===== src/rtl/fadd_sched.sv =====
// Two-requester round-robin scheduler in front of a shared LAT-cycle pipelined FP adder.
// Optional grant statistics are enabled with the FADD_SCHED_STATS_EN macro.
module fadd_sched #(
    parameter int N   = 32,
    parameter int LAT = 4
) (
    input  logic         clk,
    input  logic         rst,
    input  logic         req0_valid,
    input  logic         req1_valid,
    input  logic [N-1:0] req0_a,
    input  logic [N-1:0] req0_b,
    input  logic [N-1:0] req1_a,
    input  logic [N-1:0] req1_b,
    output logic         req0_ready,
    output logic         req1_ready,
    output logic [N-1:0] add_a,
    output logic [N-1:0] add_b,
    input  logic [N-1:0] add_out,
    output logic         rsp0_valid,
    output logic         rsp1_valid,
    output logic [N-1:0] rsp0_data,
    output logic [N-1:0] rsp1_data,
    input  logic         drain,
    output logic         idle,
    output logic [15:0]  cnt0,
    output logic [15:0]  cnt1
);

    // ptr = 0 favours requester 0, ptr = 1 favours requester 1
    logic         ptr;
    logic         grant0;
    logic         grant1;
    logic         hs;
    // Stage 0 travels with add_a/add_b; stage LAT lines up with add_out.
    logic [LAT:0] tag_v;
    logic [LAT:0] tag_id;

    always_comb begin
        grant0 = 1'b0;
        grant1 = 1'b0;
        if (!rst && !drain) begin
            grant0 = req0_valid && (!req1_valid || !ptr);
            grant1 = req1_valid && (!req0_valid ||  ptr);
        end
    end

    assign hs         = grant0 | grant1;
    assign req0_ready = grant0;
    assign req1_ready = grant1;

    always_ff @(posedge clk or posedge rst) begin
        if (rst) begin
            ptr    <= 1'b0;
            add_a  <= '0;
            add_b  <= '0;
            tag_v  <= '0;
            tag_id <= '0;
        end else begin
            tag_v  <= {tag_v[LAT-1:0], hs};
            tag_id <= {tag_id[LAT-1:0], grant1};
            if (hs) begin
                ptr   <= grant0;
                add_a <= grant1 ? req1_a : req0_a;
                add_b <= grant1 ? req1_b : req0_b;
            end
        end
    end

    // Both data ports simply mirror the adder; consumers qualify with valid.
    assign rsp0_data  = add_out;
    assign rsp1_data  = add_out;
    assign rsp0_valid = tag_v[LAT] & ~tag_id[LAT];
    assign rsp1_valid = tag_v[LAT] &  tag_id[LAT];
    assign idle       = ~(|tag_v) & ~hs;

`ifdef FADD_SCHED_STATS_EN
    always_ff @(posedge clk or posedge rst) begin
        if (rst) begin
            cnt0 <= '0;
            cnt1 <= '0;
        end else begin
            if (grant0 && cnt0 != 16'hFFFF) cnt0 <= cnt0 + 16'd1;
            if (grant1 && cnt1 != 16'hFFFF) cnt1 <= cnt1 + 16'd1;
        end
    end
`else
    assign cnt0 = '0;
    assign cnt1 = '0;
`endif

endmodule


===== config.mk =====
export PLATFORM = asap7
export DESIGN_NAME = fadd_sched
export DESIGN_NICKNAME = d
export VERILOG_FILES = /design/src/rtl/fadd_sched.sv
export SDC_FILE = /design/constraint.sdc
export NUM_CORES = 1
export LEC_CHECK = 0
export ABC_AREA = 1
export ABC_CLOCK_PERIOD_IN_PS = 250
export BUFFER_PORTS_ARGS = -buffer_cell BUFx4_ASAP7_75t_R
export CAP_MARGIN = 20
export CELL_PAD_IN_SITES_DETAIL_PLACEMENT = 2
export CELL_PAD_IN_SITES_GLOBAL_PLACEMENT = 2
export CORE_MARGIN = 1
export CORE_UTILIZATION = 27
export CORNER = TC
export DETAILED_ROUTE_END_ITERATION = 12
export GPL_TIMING_DRIVEN = 1
export MAX_ROUTING_LAYER = M5
export PLACE_DENSITY = 0.88
export SLEW_MARGIN = 20
export SYNTH_ARGS = -nofsm -noshare
export SYNTH_HDL_FRONTEND = slang
export SYNTH_SLANG_ARGS = --single-unit
export TNS_END_PERCENT = 1

===== constraint.sdc =====
# times in ps, capacitances in fF
create_clock -name clk -period 250 [get_ports clk]
set_input_delay 12.5 -clock clk [delete_from_list [all_inputs] [get_ports clk]]
set_output_delay 12.5 -clock clk [all_outputs]
set_load 2 [all_outputs]

# ---- Word level (Yosys, flattened, before mapping)
# Cells that the tools add are included.
dict set report op_classes {
  reduce_logical 11
  mux 4
  n_bitwise 7
}
# operator n
set op_table {}
lappend op_table {{$mux W32} 2}
lappend op_table {{$logic_not A1 Y1} 5}
lappend op_table {{$reduce_or A5 Y1} 1}
lappend op_table {{$and A1 B1 Y1} 3}
lappend op_table {{$logic_and A1 B1 Y1} 3}
lappend op_table {{$not A1 Y1} 3}
lappend op_table {{$logic_or A1 B1 Y1} 2}
lappend op_table {{$mux W1} 2}
lappend op_table {{$or A1 B1 Y1} 1}
dict set report word_totals {
  elab_cells 27
  input_bits 165
  output_inout_bits 165
  reg_bits 75
}

# ---- Depth between registers and ports, before layout
# Gate-level depths: netlist of run 1.
dict set report depth {
  word_depth 7
  mapped_depth 7
  depth_no_buf 5
}

# ---- Worst setup path before layout of run 1
# OpenSTA, ideal clock, no wires.
dict set report synth_timing {
  path_kind {flip-flop to flip-flop}
  startpoint {register ptr}
  endpoint {register add_a[10]}
  path_stages_with_launch 8
  path_slack_ps 21.1
  t_arrival_ps 206.2
  n_path_buf 2
  period_less_slack_ps 228.9
  setup_time_ps 22.7
  required_time_ps 227.3
  path_cell_list {DFFASRHQNx1 INVx2 OAI21x1 BUFx3 BUFx3 OAI21x1 NAND2x1 OAI21x1}
}
dict set report synth_via {
  elab_chain_cells 5
  elab_cells_between_ends 9
  classes_between {mux: 3; bitwise: 1; reduce/logical: 5}
}
# element line_no
set synth_lines {}
lappend synth_lines {{start, declared} 31} ;# logic ptr;
lappend synth_lines {{start signal, assigned} 63} ;# ptr <= grant0;
lappend synth_lines {{$logic_not A1 Y1} 43} ;# grant0 = req0_valid && (!req1_valid || !ptr);
lappend synth_lines {{$logic_or A1 B1 Y1} 43}
lappend synth_lines {{$logic_and A1 B1 Y1} 43}
lappend synth_lines {{$mux W1} 42} ;# if (!rst && !drain) begin
lappend synth_lines {{$or A1 B1 Y1} 48} ;# assign hs = grant0 | grant1;
lappend synth_lines {{end signal, assigned} 64} ;# add_a <= grant1 ? req1_a : req0_a;
lappend synth_lines {{end, declared} 17} ;# output logic [N-1:0] add_a,
# Several ways; a longest one is shown, not always the timed one.
# A chain may end at the register's enable or synchronous reset.

# ---- Final worst setup path of run 1
dict set report layout_timing {
  startpoint {register ptr}
  endpoint {output port idle}
}
dict set report layout_via {
  elab_chain_cells 7
  elab_cells_between_ends 10
  classes_between {mux: 2; bitwise: 3; reduce/logical: 5}
}
# element line_no
set layout_lines {}
lappend layout_lines {{$logic_not A1 Y1} 43}
lappend layout_lines {{$logic_or A1 B1 Y1} 43}
lappend layout_lines {{$logic_and A1 B1 Y1} 43}
lappend layout_lines {{$mux W1} 42}
lappend layout_lines {{$or A1 B1 Y1 (*)} 48}
lappend layout_lines {{$not A1 Y1 (*)} 75} ;# assign idle = ~(|tag_v) & ~hs;
lappend layout_lines {{$and A1 B1 Y1 (*)} 75}
lappend layout_lines {{end, declared} 25} ;# output logic idle,
# Mark *: on every way between the ends. The rest lies on a longest branch, timed or not.

==> results of run 1 <==
## sequential cells by signal, indices dropped and copies added (netlist names)
register,cells
ptr,1
add_a,32
tag_id,5
tag_v,5
add_b,32
## cell type report
class	instances	area share [%]
repair buffers	358	29.51
clock buffers	12	1.281
well taps	128	3.246
flip-flops and latches	75	24.73
inverters	206	7.913
clock inverters	4	0.3297
tie cells	107	4.071
multi-input cells	334	28.92
## report_power, final
group          total [mW]  switching, mW  internal, mW  leakage, nW
logic               0.608          0.324         0.284         70.7
registers           0.404         0.0235         0.381         12.5
clock network       0.259          0.142         0.117         2.32
## worst max-delay path: stages (launching register included)
cell and delay (ps):
DFFASRHQNx1 74, INVx2 20, AOI21x1 13, OAI21x1 18
BUFx6f 21, AND3x1 24, BUFx4f 20
## placed cells by master, fill, tap and decap left out, drive strengths merged
master | netlist | routed
AND3 | 65 | 65
AND4 | 1 | 1
AO21 | 1 | 1
AOI21 | 3 | 3
BUF | 138 | 370
DFFASRHQN | 75 | 75
INV | 206 | 210
NAND2 | 128 | 128
NOR2 | 5 | 5
OAI21 | 131 | 131
TIEHI | 1 | 75
TIELO | 1 | 32
## per-stage QoR
stage | setup slack, ps | total power, mW | utilization [%] | hold slack [ps]
2_1_floorplan | 21.13 | 0.7822 | - | 33.35
3_3_place_gp | 12.41 | 0.9654 | 34.19 | 25.07
3_5_place_dp | 5.971 | 0.9719 | 34.19 | 25.07
4_1_cts | -25.10 | 1.268 | 38.20 | 0.2937
5_1_grt | -33.14 | 1.322 | 38.39 | 0.3869
6_report | -18.71 | 1.272 | 38.39 | 2.736
## per-layer routing
metal / vias up / share of wire (%) / GRT usage, %
M2: 3838 / 35 / 18.20
M3: 415 / 52 / 20.55
M1: 2689 / - / -
M5: 0 / 4.2 / 2.154
M6: 0 / 0 / -
M4: 220 / 9.2 / 3.415
M7: - / 0 / -
## path summary, 6_finish.rpt
path	end	slack [ps]	cells past startpoint
max reg2reg	add_b[9]	3	6
max	idle	-19	6
min in group asynchronous	add_a[2]	13	4
min	add_b[5]	3	6
max in group asynchronous	add_a[28]	153	5
min reg2reg	tag_id[4]	43	1
## cells by family after synthesis
kind of cell / Yosys count / synth area share [%]
AOI/OAI and AO/OA: 135 / 19.28
buffers and inverters: 344 / 24.30
DFF: 75 / 34.87
other: 2 / 0.1073
and+or+nand+nor: 199 / 21.44
## timing repair
| action | 4_1_cts | 5_1_grt |
|---|---|---|
| hold buffers | 132 | 1 |
| endpoints found under the hold margin | 84 | 1 |
| cloned | 0 | 0 |
| pin swaps | 3 | 2 |
| setup buffers | 4 | 0 |
| setup endpoints to repair | 2 | 66 |
| gates resized for setup | 8 | 10 |
==> results by group, run 1 <==
Outcome
  • Status: finished, violations left
  • Failing checks: setup timing

Finish
  • Multi-input logic area: 33.26 sq um
  • Share of post-route cells with drive strength above 1: 34.76%
  • Filler cells: 1958
  • Post-route cell area: 115.0 sq um
  • Sequential Area: 28.43 sq um
  • Final cell count without fillers: 1224
  • Nets: 1256
  • Area delta synth->final: 41.02%
  • Antenna cells: 0

Synth
  • #FFs+latches synth: 75
  • Synth cell types: 17
  • Area leader, netlist: DFFASRHQNx1
  • Post-synth top cells: 202 x INVx1, 131 x OAI21x1, 128 x NAND2x1
  • Synth Flop Type: DFFASRHQNx1
  • Synth Instances: 755
  • Syn avg cell area: 0.1080 sq um
  • Asr flop ratio synth: 100.0%
  • Sequential area share after synthesis: 34.87%
  • Yosys synthesis warning count: 1
  • Top-area cell type share of the netlist area: 34.87%
  • Most area-consuming cells after synthesis: DFFASRHQNx1 35%, OAI21x1 19%, NAND2x1 14%
  • Cell with the most instances after synthesis: INVx1
  • Post-synthesis instance area: 81.53 sq um

STA
  • Clock skew: 3.406 ps
  • Total negative slack: -27.52 ps
  • RSZ-0062 raised after global routing: yes
  • Slew @ Worst Pin: 143.1 ps
  • Final min period: 268.7 ps
  • Max Freq: 3.721 GHz
  • Period Utilization, post-route: 107.5%
  • Final hold violation count: 0
  • Pins Over Slew Limit: 0
  • Setup Viol. Count Final: 2
  • Slew headroom: 55.30%
  • Final worst setup slack: -18.71 ps

Place
  • Hpwl dp: 1727 um
  • Gp weighted congestion: 0.5550
  • Dpl cells: 1071
  • Port bufs: 201
  • Dpl cell area: 102.4 sq um

Routing
  • DR DRC count: 0
  • M3 wire length: 1454 um
  • Starting DRT DRC Count: 115
  • Pre-antenna DRT Iters: 4
  • Drt via density: 5.851
  • Wirelength, routed: 2802 um
  • Via count: 7162
  • Routed length on M2: 971 um
  • M4 WL post-DR: 258 um
  • WL/cell: 2.289 um
  • DRT antenna net count: 0

Critical path
  • FF-to-FF Start: ptr
  • Crit path kind: flop to output pin
  • Startpoint Class: flop
  • CP Capture Type: output pin
  • Critical Path RT: 238 ps
  • Crit Path Max Fanout: 3
  • Crit. Startpoint: ptr
  • Arrival time at the worst endpoint: 256 ps

Clocking
  • CTS tree: built
  • Clock slew at reported path FFs: 27 ps
  • Clock Path Buffers: 2
  • Clock Sinks: 75
  • Cts bufs inserted: 9
  • H-Tree Depth: 3
  • Clock Latency Late Sink: 65 ps
  • CTS root buf: BUFx4

Min path
  • Min-Delay Path Class: input port to flop
  • Hold Startpoint: req0_b[5]

Global routing
  • First-pass GRT wire length: 4207 um
  • GRT overflow: 0
  • GR Util All Layers: 11.95%
  • Largest net degree at the start of global routing: 51
  • Number of global-route vias before repair: 7426

Power
  • Leakage: 85.58 nW
  • Pwr per Cell Area: 11060 mW/mm^2
  • Worst vdd rail ir drop: 2.021 mV

Die
  • Starting Density: 27.22%
  • Io pins: 330
  • Core ar.: 299.5 sq um
  • Die height: 19.38 um
  • Die Wd: 19.38 um
  • Die ar.: 375.5 sq um
  • Row Count: 64

Flow run
  • Max Cap Viol: 0
(Power assumes the default switching activity.)
==> inputs of run 2 (changes only) <==
--- a/config.mk
+++ b/config.mk
@@ -6,18 +6,18 @@
 export NUM_CORES = 1
 export LEC_CHECK = 0
 export ABC_AREA = 1
-export ABC_CLOCK_PERIOD_IN_PS = 250
+export ABC_CLOCK_PERIOD_IN_PS = 230
 export BUFFER_PORTS_ARGS = -buffer_cell BUFx4_ASAP7_75t_R
 export CAP_MARGIN = 20
 export CELL_PAD_IN_SITES_DETAIL_PLACEMENT = 2
 export CELL_PAD_IN_SITES_GLOBAL_PLACEMENT = 2
 export CORE_MARGIN = 1
-export CORE_UTILIZATION = 27
+export CORE_UTILIZATION = 24
 export CORNER = TC
 export DETAILED_ROUTE_END_ITERATION = 12
 export GPL_TIMING_DRIVEN = 1
 export MAX_ROUTING_LAYER = M5
-export PLACE_DENSITY = 0.88
+export PLACE_DENSITY = 0.83
 export SLEW_MARGIN = 20
 export SYNTH_ARGS = -nofsm -noshare
 export SYNTH_HDL_FRONTEND = slang
==> constraint.sdc (replaced) <==
# times in ps, capacitances in fF
create_clock -name clk -period 230 [get_ports clk]
set_input_delay 11.5 -clock clk [delete_from_list [all_inputs] [get_ports clk]]
set_output_delay 11.5 -clock clk [all_outputs]
set_load 2 [all_outputs]
==> run 2 against run 1 <==
Against the previous run:
- clock-buffer cell count is 3 lower
- core utilization shrank 2.8 points
- largest power group unchanged
- cell count rose by 3.0%
- worst hold slack worse by 0.066 ps
- the flow still finishes with violations (setup timing)
- critical endpoint unchanged
- clock power fell by 4%
==> results by group, run 2 (synthesized netlist as in run 1, its figures left out) <==
STA
  • Pins Over Slew Limit: 0 (unchanged)
  • Final min period: 268.8 ps
  • RSZ-0062 raised after global routing: yes (unchanged)
  • Max Freq: 3.720 GHz
  • Setup Viol. Count Final: 68 (was 2)
  • Clock skew: 3.764 ps (was 3.406 ps)
  • Final worst setup slack: -38.83 ps (was -18.71 ps)
  • Slew headroom: 62.53% (was 55.30%)
  • Fin Hold WS: 2.669 ps (was 2.736 ps)
  • Period Utilization, post-route: 116.9%
  • Final hold violation count: 0 (unchanged)
  • Slew @ Worst Pin: 119.9 ps (was 143.1 ps)

Finish
  • Antenna cells: 0 (unchanged)
  • Share of post-route cells with drive strength above 1: 36.91% (was 34.76%)
  • Nets: 1287 (was 1256)
  • Filler cells: 2118 (was 1958)
  • Final design utilization: 35.54% (was 38.39%)
  • Commonest non-fill, non-tap cell in the layout: BUFx4 (unchanged)
  • Top Registers: add_a x32, add_b x32 (unchanged)
  • Most frequent cells in the layout: 208 x BUFx4, 201 x INVx1, 153 x BUFx2 (was 207 x BUFx4, 201 x INVx1, 133 x BUFx2)
  • Area delta synth->final: 44.78% (was 41.02%)

Critical path
  • R2R depth: 7 (was 6)
  • Crit Path Max Fanout: 3 (unchanged)
  • Arrival time at the worst endpoint: 257 ps (was 256 ps)
  • Startpoint Class: flop (unchanged)
  • CP Capture Type: output pin (unchanged)
  • Critical Path RT: 219 ps (was 238 ps)
  • Crit path kind: flop to output pin (unchanged)

Power
  • Leakage: 89.07 nW (was 85.58 nW)
  • Reg power frac: 32.1% (was 31.8%)
  • P_int: 822.1 uW (was 781.7 uW)
  • Logic pwr share: 49.7% (was 47.8%)
  • Final Total Pwr: 1.369 mW (was 1.272 mW)
  • Pwr per Cell Area: 11590 mW/mm^2 (was 11060 mW/mm^2)
  • Switching power total: 546.4 uW (was 490.2 uW)
  • Worst vdd rail ir drop: 2.239 mV (was 2.021 mV)
  • Switch share: 39.92% (was 38.54%)
  • Clock power share: 18.2% (was 20.4%)

Global routing
  • First-pass GRT wire length: 4400 um (was 4207 um)
  • Number of global-route vias before repair: 7736 (was 7426)
  • GRT overflow: 0 (unchanged)
  • Largest net degree at the start of global routing: 65 (was 51)
  • GR Util All Layers: 11.22% (was 11.95%)

Clocking
  • CTS tree: built (unchanged)
  • CTS root buf: BUFx4 (unchanged)
  • Clock slew at reported path FFs: 28 ps (was 27 ps)
  • Clock Sinks: 75 (unchanged)
  • Cts bufs inserted: 9 (unchanged)
  • Clock Path Buffers: 2 (unchanged)
  • H-Tree Depth: 3 (unchanged)
  • Clock Latency Late Sink: 66 ps (was 65 ps)

Place
  • Hpwl dp: 1778 um (was 1727 um)
  • Gp weighted congestion: 0.5737 (was 0.5550)
  • Port bufs: 201 (unchanged)

Die
  • Starting Density: 24.55% (was 27.22%)
  • Die Wd: 20.43 um (was 19.38 um)
  • Row Count: 67 (was 64)
  • Die ar.: 417.4 sq um (was 375.5 sq um)
  • Io pins: 330 (unchanged)
  • Core ar.: 332.1 sq um (was 299.5 sq um)
  • Die height: 20.43 um (was 19.38 um)

Routing
  • Pre-antenna DRT Iters: 4 (unchanged)
  • Drt via density: 5.858 (was 5.851)
  • Wirelength, routed: 2919 um (was 2802 um)
  • DRT antenna net count: 0 (unchanged)
  • Via count: 7387 (was 7162)
  • Starting DRT DRC Count: 145 (was 115)
  • WL/cell: 2.315 um (was 2.289 um)
  • DR DRC count: 0 (unchanged)

Outcome
  • Failing checks: setup timing (unchanged)
  • Status: finished, violations left (unchanged)

Min path
  • Worst Hold Depth: 6 (unchanged)
  • Min-Delay Path Class: input port to flop (unchanged)

Flow run
  • Max Cap Viol: 0 (unchanged)
-- run 2: cell types whose count changed in the layout (fill, tap and decap cells not counted), sizes merged --
cell,previous run,this run
INV,210,212
BUF,370,398
CKINVDC,0,1
-- run 2: stage by stage --
step	setup TNS, ps	area [sq um]	setup WS (ps)	std cells
finish	-1605	118.0	-38.83	1261
global route	-2244	118.0	-50.17	1261
CTS	-1422	117.0	-41.20	1255
floorplan	0	86.12	1.134	860
detailed placement	-331.7	103.3	-10.90	1083
global placement	-51.33	103.3	-4.575	1083
-- run 2: final cells by class --
type	count	area [sq um]	share of cell area [%]
multi-input combinational	334	33.55	28.42
tie	107	4.680	3.965
clock inverter	7	0.8311	0.7040
tap	134	3.907	3.310
sequential	75	28.43	24.09
clock buffer	9	0.9185	0.7782
timing repair buffer	389	36.63	31.03
inverter	206	9.098	7.707
-- run 2: timing repair --
item,in CTS,in global routing
resized for setup,12,8
pin swaps,3,1
hold buffers,149,4
setup buffers,5,2
cloned,2,0
hold endpoints to repair,83,4
setup endpoints to repair,67,68
-- run 2: worst paths after layout --
| check | start | end | slack, ps |
|---|---|---|---|
| min in group asynchronous | rst | add_a[2] | 12 |
| max in group asynchronous | rst | add_b[6] | 135 |
| setup reg to reg | ptr | add_b[0] | -31 |
| setup / recovery | ptr | idle | -39 |
| hold reg to reg | tag_id[2] | tag_id[3] | 42 |
| hold / removal | req0_b[21] | add_b[21] | 3 |
-- run 2: metal layers --
layer	GRT usage (%)	wire length [um]	share of wire, %
M7	-	0	0
M6	-	0	0
M5	2.283	136	4.7
M4	3.472	274	9.4
M3	18.69	1481	51
M2	17.34	1026	35
-- run 2: critical path: stages (launching register included) --
cell and delay [ps]:
DFFASRHQNx1 76, INVx2 20, AOI21x1 13, OAI21x1 18
BUFx6f 21, AND3x4 25, BUFx6f 17
-- run 2: power by group through the flow --
stage	logic [mW]	clock network, mW	registers, mW
2_1_floorplan	0.404	0	0.446
3_3_place_gp	0.608	0	0.447
3_5_place_dp	0.613	0	0.448
4_1_cts	0.672	0.257	0.438
5_1_grt	0.718	0.270	0.443
6_report	0.680	0.249	0.439
==> inputs of run 3 (changes only) <==
--- a/config.mk
+++ b/config.mk
@@ -11,7 +11,6 @@
 export CAP_MARGIN = 20
 export CELL_PAD_IN_SITES_DETAIL_PLACEMENT = 2
 export CELL_PAD_IN_SITES_GLOBAL_PLACEMENT = 2
-export CORE_MARGIN = 1
 export CORE_UTILIZATION = 24
 export CORNER = TC
 export DETAILED_ROUTE_END_ITERATION = 12
==> constraint.sdc (replaced) <==
# times in ps, capacitances in fF
create_clock -name clk -period 230 [get_ports clk]
set_input_delay 11.5 -clock clk [delete_from_list [all_inputs] [get_ports clk]]
set_output_delay 11.5 -clock clk [all_outputs]
set_load 0.5 [all_outputs]
==> run 3 against run 2 <==
Against the previous run:
- the run still ends with setup timing unresolved
- global-route usage unchanged
- cell count is the same
- first-iteration DRC count did not move
- die area did not move
- sequential cell count did not move
- setup slack gained 1.4 ps
- critical path depth is the same
- critical path type unchanged
==> results by group, run 3 (synthesized netlist as in run 1, its figures left out) <==
Outcome
  • Status: finished, violations left (unchanged)
  • Failing checks: setup timing (unchanged)

Finish
  • Share of post-route cells with drive strength above 1: 36.91% (unchanged)
  • Commonest non-fill, non-tap cell in the layout: BUFx4 (unchanged)
  • Most frequent cells in the layout: 208 x BUFx4, 201 x INVx1, 153 x BUFx2 (unchanged)
  • Antenna cells: 0 (unchanged)
  • Area delta synth->final: 44.74% (was 44.78%)
  • Final cell count without fillers: 1261 (unchanged)
  • Multi-input logic area: 33.55 sq um (unchanged)
  • Nets: 1287 (unchanged)
  • Sequential Area: 28.43 sq um (unchanged)
  • Top Registers: add_a x32, add_b x32 (unchanged)
  • Final design utilization: 35.53% (was 35.54%)
  • Filler cells: 2117 (was 2118)

Global routing
  • First-pass GRT wire length: 4400 um (unchanged)
  • Largest net degree at the start of global routing: 65 (unchanged)
  • GR Util All Layers: 11.22% (unchanged)
  • Number of global-route vias before repair: 7736 (unchanged)
  • GRT overflow: 0 (unchanged)

Die
  • Die height: 20.43 um (unchanged)
  • Row Count: 67 (unchanged)
  • Die ar.: 417.4 sq um (unchanged)
  • Die Wd: 20.43 um (unchanged)
  • Starting Density: 24.55% (unchanged)
  • Io pins: 330 (unchanged)
  • Core ar.: 332.1 sq um (unchanged)

STA
  • RSZ-0062 raised after global routing: yes (unchanged)
  • Setup Viol. Count Final: 68 (unchanged)
  • Slew headroom: 62.53% (unchanged)
  • Final min period: 267.5 ps (was 268.8 ps)
  • Clock skew: 3.764 ps (about the same)
  • Final hold violation count: 0 (unchanged)
  • Slew @ Worst Pin: 119.9 ps (unchanged)
  • Period Utilization, post-route: 116.3% (was 116.9%)
  • Pins Over Slew Limit: 0 (unchanged)
  • Max Freq: 3.739 GHz (was 3.720 GHz)
  • Final worst setup slack: -37.46 ps (was -38.83 ps)
  • Fin Hold WS: 2.665 ps (was 2.669 ps)

Power
  • Leakage: 88.96 nW (was 89.07 nW)
  • Final Total Pwr: 1.317 mW (was 1.369 mW)
  • Worst vdd rail ir drop: 2.217 mV (was 2.239 mV)
  • Pwr per Cell Area: 11160 mW/mm^2 (was 11590 mW/mm^2)

Flow run
  • Max Cap Viol: 0 (unchanged)

Place
  • Dpl cells: 1083 (unchanged)
  • Place WS: -10.90 ps (unchanged)
  • Gp weighted congestion: 0.5737 (unchanged)
  • Port bufs: 201 (unchanged)
  • Hpwl dp: 1778 um (unchanged)

Critical path
  • Arrival time at the worst endpoint: 256 ps (was 257 ps)
  • CP Buf/Inv Count: 3 (unchanged)
  • Crit path largest cell delay: 76 ps (about the same)
  • Worst path cell trace: INVx2 -> AOI21x1 -> OAI21x1 -> BUFx6f -> AND3x4 -> BUFx6f (unchanged)
  • CP Capture Type: output pin (unchanged)
  • Startpoint Class: flop (unchanged)
  • Crit path kind: flop to output pin (unchanged)
  • WP depth: 6 (unchanged)
  • R2R depth: 7 (unchanged)
  • Most used cell, CP: BUFx6f (unchanged)
  • Critical Path RT: 219 ps (about the same)
  • CP top delay family: flip-flops (unchanged)
  • Slowest CP cell: DFFASRHQNx1 (unchanged)
  • Crit Path Max Fanout: 3 (unchanged)

Min path
  • Worst Hold Depth: 6 (unchanged)
  • Min-Delay Path Class: input port to flop (unchanged)

Routing
  • DR DRC count: 0 (unchanged)
  • Pre-antenna DRT Iters: 4 (unchanged)
  • Drt via density: 5.863 (was 5.858)
  • M4 WL post-DR: 274 um (unchanged)
  • Wirelength, routed: 2919 um (unchanged)
  • Via count: 7393 (was 7387)
  • M3 wire length: 1481 um (unchanged)
  • Routed length on M2: 1027 um (was 1026 um)
  • DRT antenna net count: 0 (unchanged)
  • WL/cell: 2.315 um (unchanged)
  • Starting DRT DRC Count: 145 (unchanged)

Clocking
  • CTS root buf: BUFx4 (unchanged)
  • Clock Path Buffers: 2 (unchanged)
  • Clock Sinks: 75 (unchanged)
  • Cts bufs inserted: 9 (unchanged)
  • Clock slew at reported path FFs: 28 ps (about the same)
  • H-Tree Depth: 3 (unchanged)
  • CTS tree: built (unchanged)
  • Clock Latency Late Sink: 66 ps (about the same)
[run 3: cell count changes in the layout (fill, tap and decap cells not counted)]
cell    change
BUFx4f      +1
BUFx6f      -1
[run 3: metal layers]
layer | global-route usage [%] | vias to the layer above | part of all wire (%)
M1 | - | 2751 | -
M2 | 17.34 | 3992 | 35
M3 | 18.69 | 418 | 51
M4 | 3.472 | 232 | 9.4
M5 | 2.283 | 0 | 4.7
M6 | - | 0 | 0
M7 | - | - | 0
[run 3: final timing paths]
check	to	from	slack (ps)
max in group asynchronous	add_b[6]	rst	135
min	add_b[21]	req0_b[21]	3
min in group asynchronous	add_a[2]	rst	12
max	idle	ptr	-37
max reg2reg	add_b[0]	ptr	-31
min reg2reg	tag_id[3]	tag_id[2]	42
[run 3: worst min-delay path: cells and delay by family]
kind                   cells  cell delay (ps)
AND/OR/NAND/NOR            1               10
buffers and inverters      3               49
AO/OA/AOI/OAI              2               17
[run 3: timing repair]
item                                   in CTS  in global routing
pin swaps                                   4                  2
setup buffers                               5                  2
setup endpoints to repair                  67                 68
endpoints found under the hold margin      83                  4
cloned                                      2                  0
hold buffers                              149                  4
gates resized for setup                    11                  8
[run 3: power by group]
group          leakage [nW]  internal [mW]  switching (mW)
sequential             12.5          0.414          0.0253
combinational          74.6          0.320           0.308
clock                  1.80         0.0868           0.162
[run 3: stage by stage]
step / area [sq um] / TNS, ps
after floorplan: 86.12 / 0
after global placement: 103.3 / -50.09
after detailed placement: 103.3 / -329.9
after CTS: 117.0 / -1464
after global routing: 118.0 / -2240
final: 118.0 / -1601
[run 3: final cells by class]
type	count	area share, %
multi-input combinational	334	28.43
tie	107	3.966
clock inverter	7	0.7042
inverter	206	7.709
sequential	75	24.09
tap	134	3.311
clock buffer	9	0.7784
timing repair buffer	389	31.01
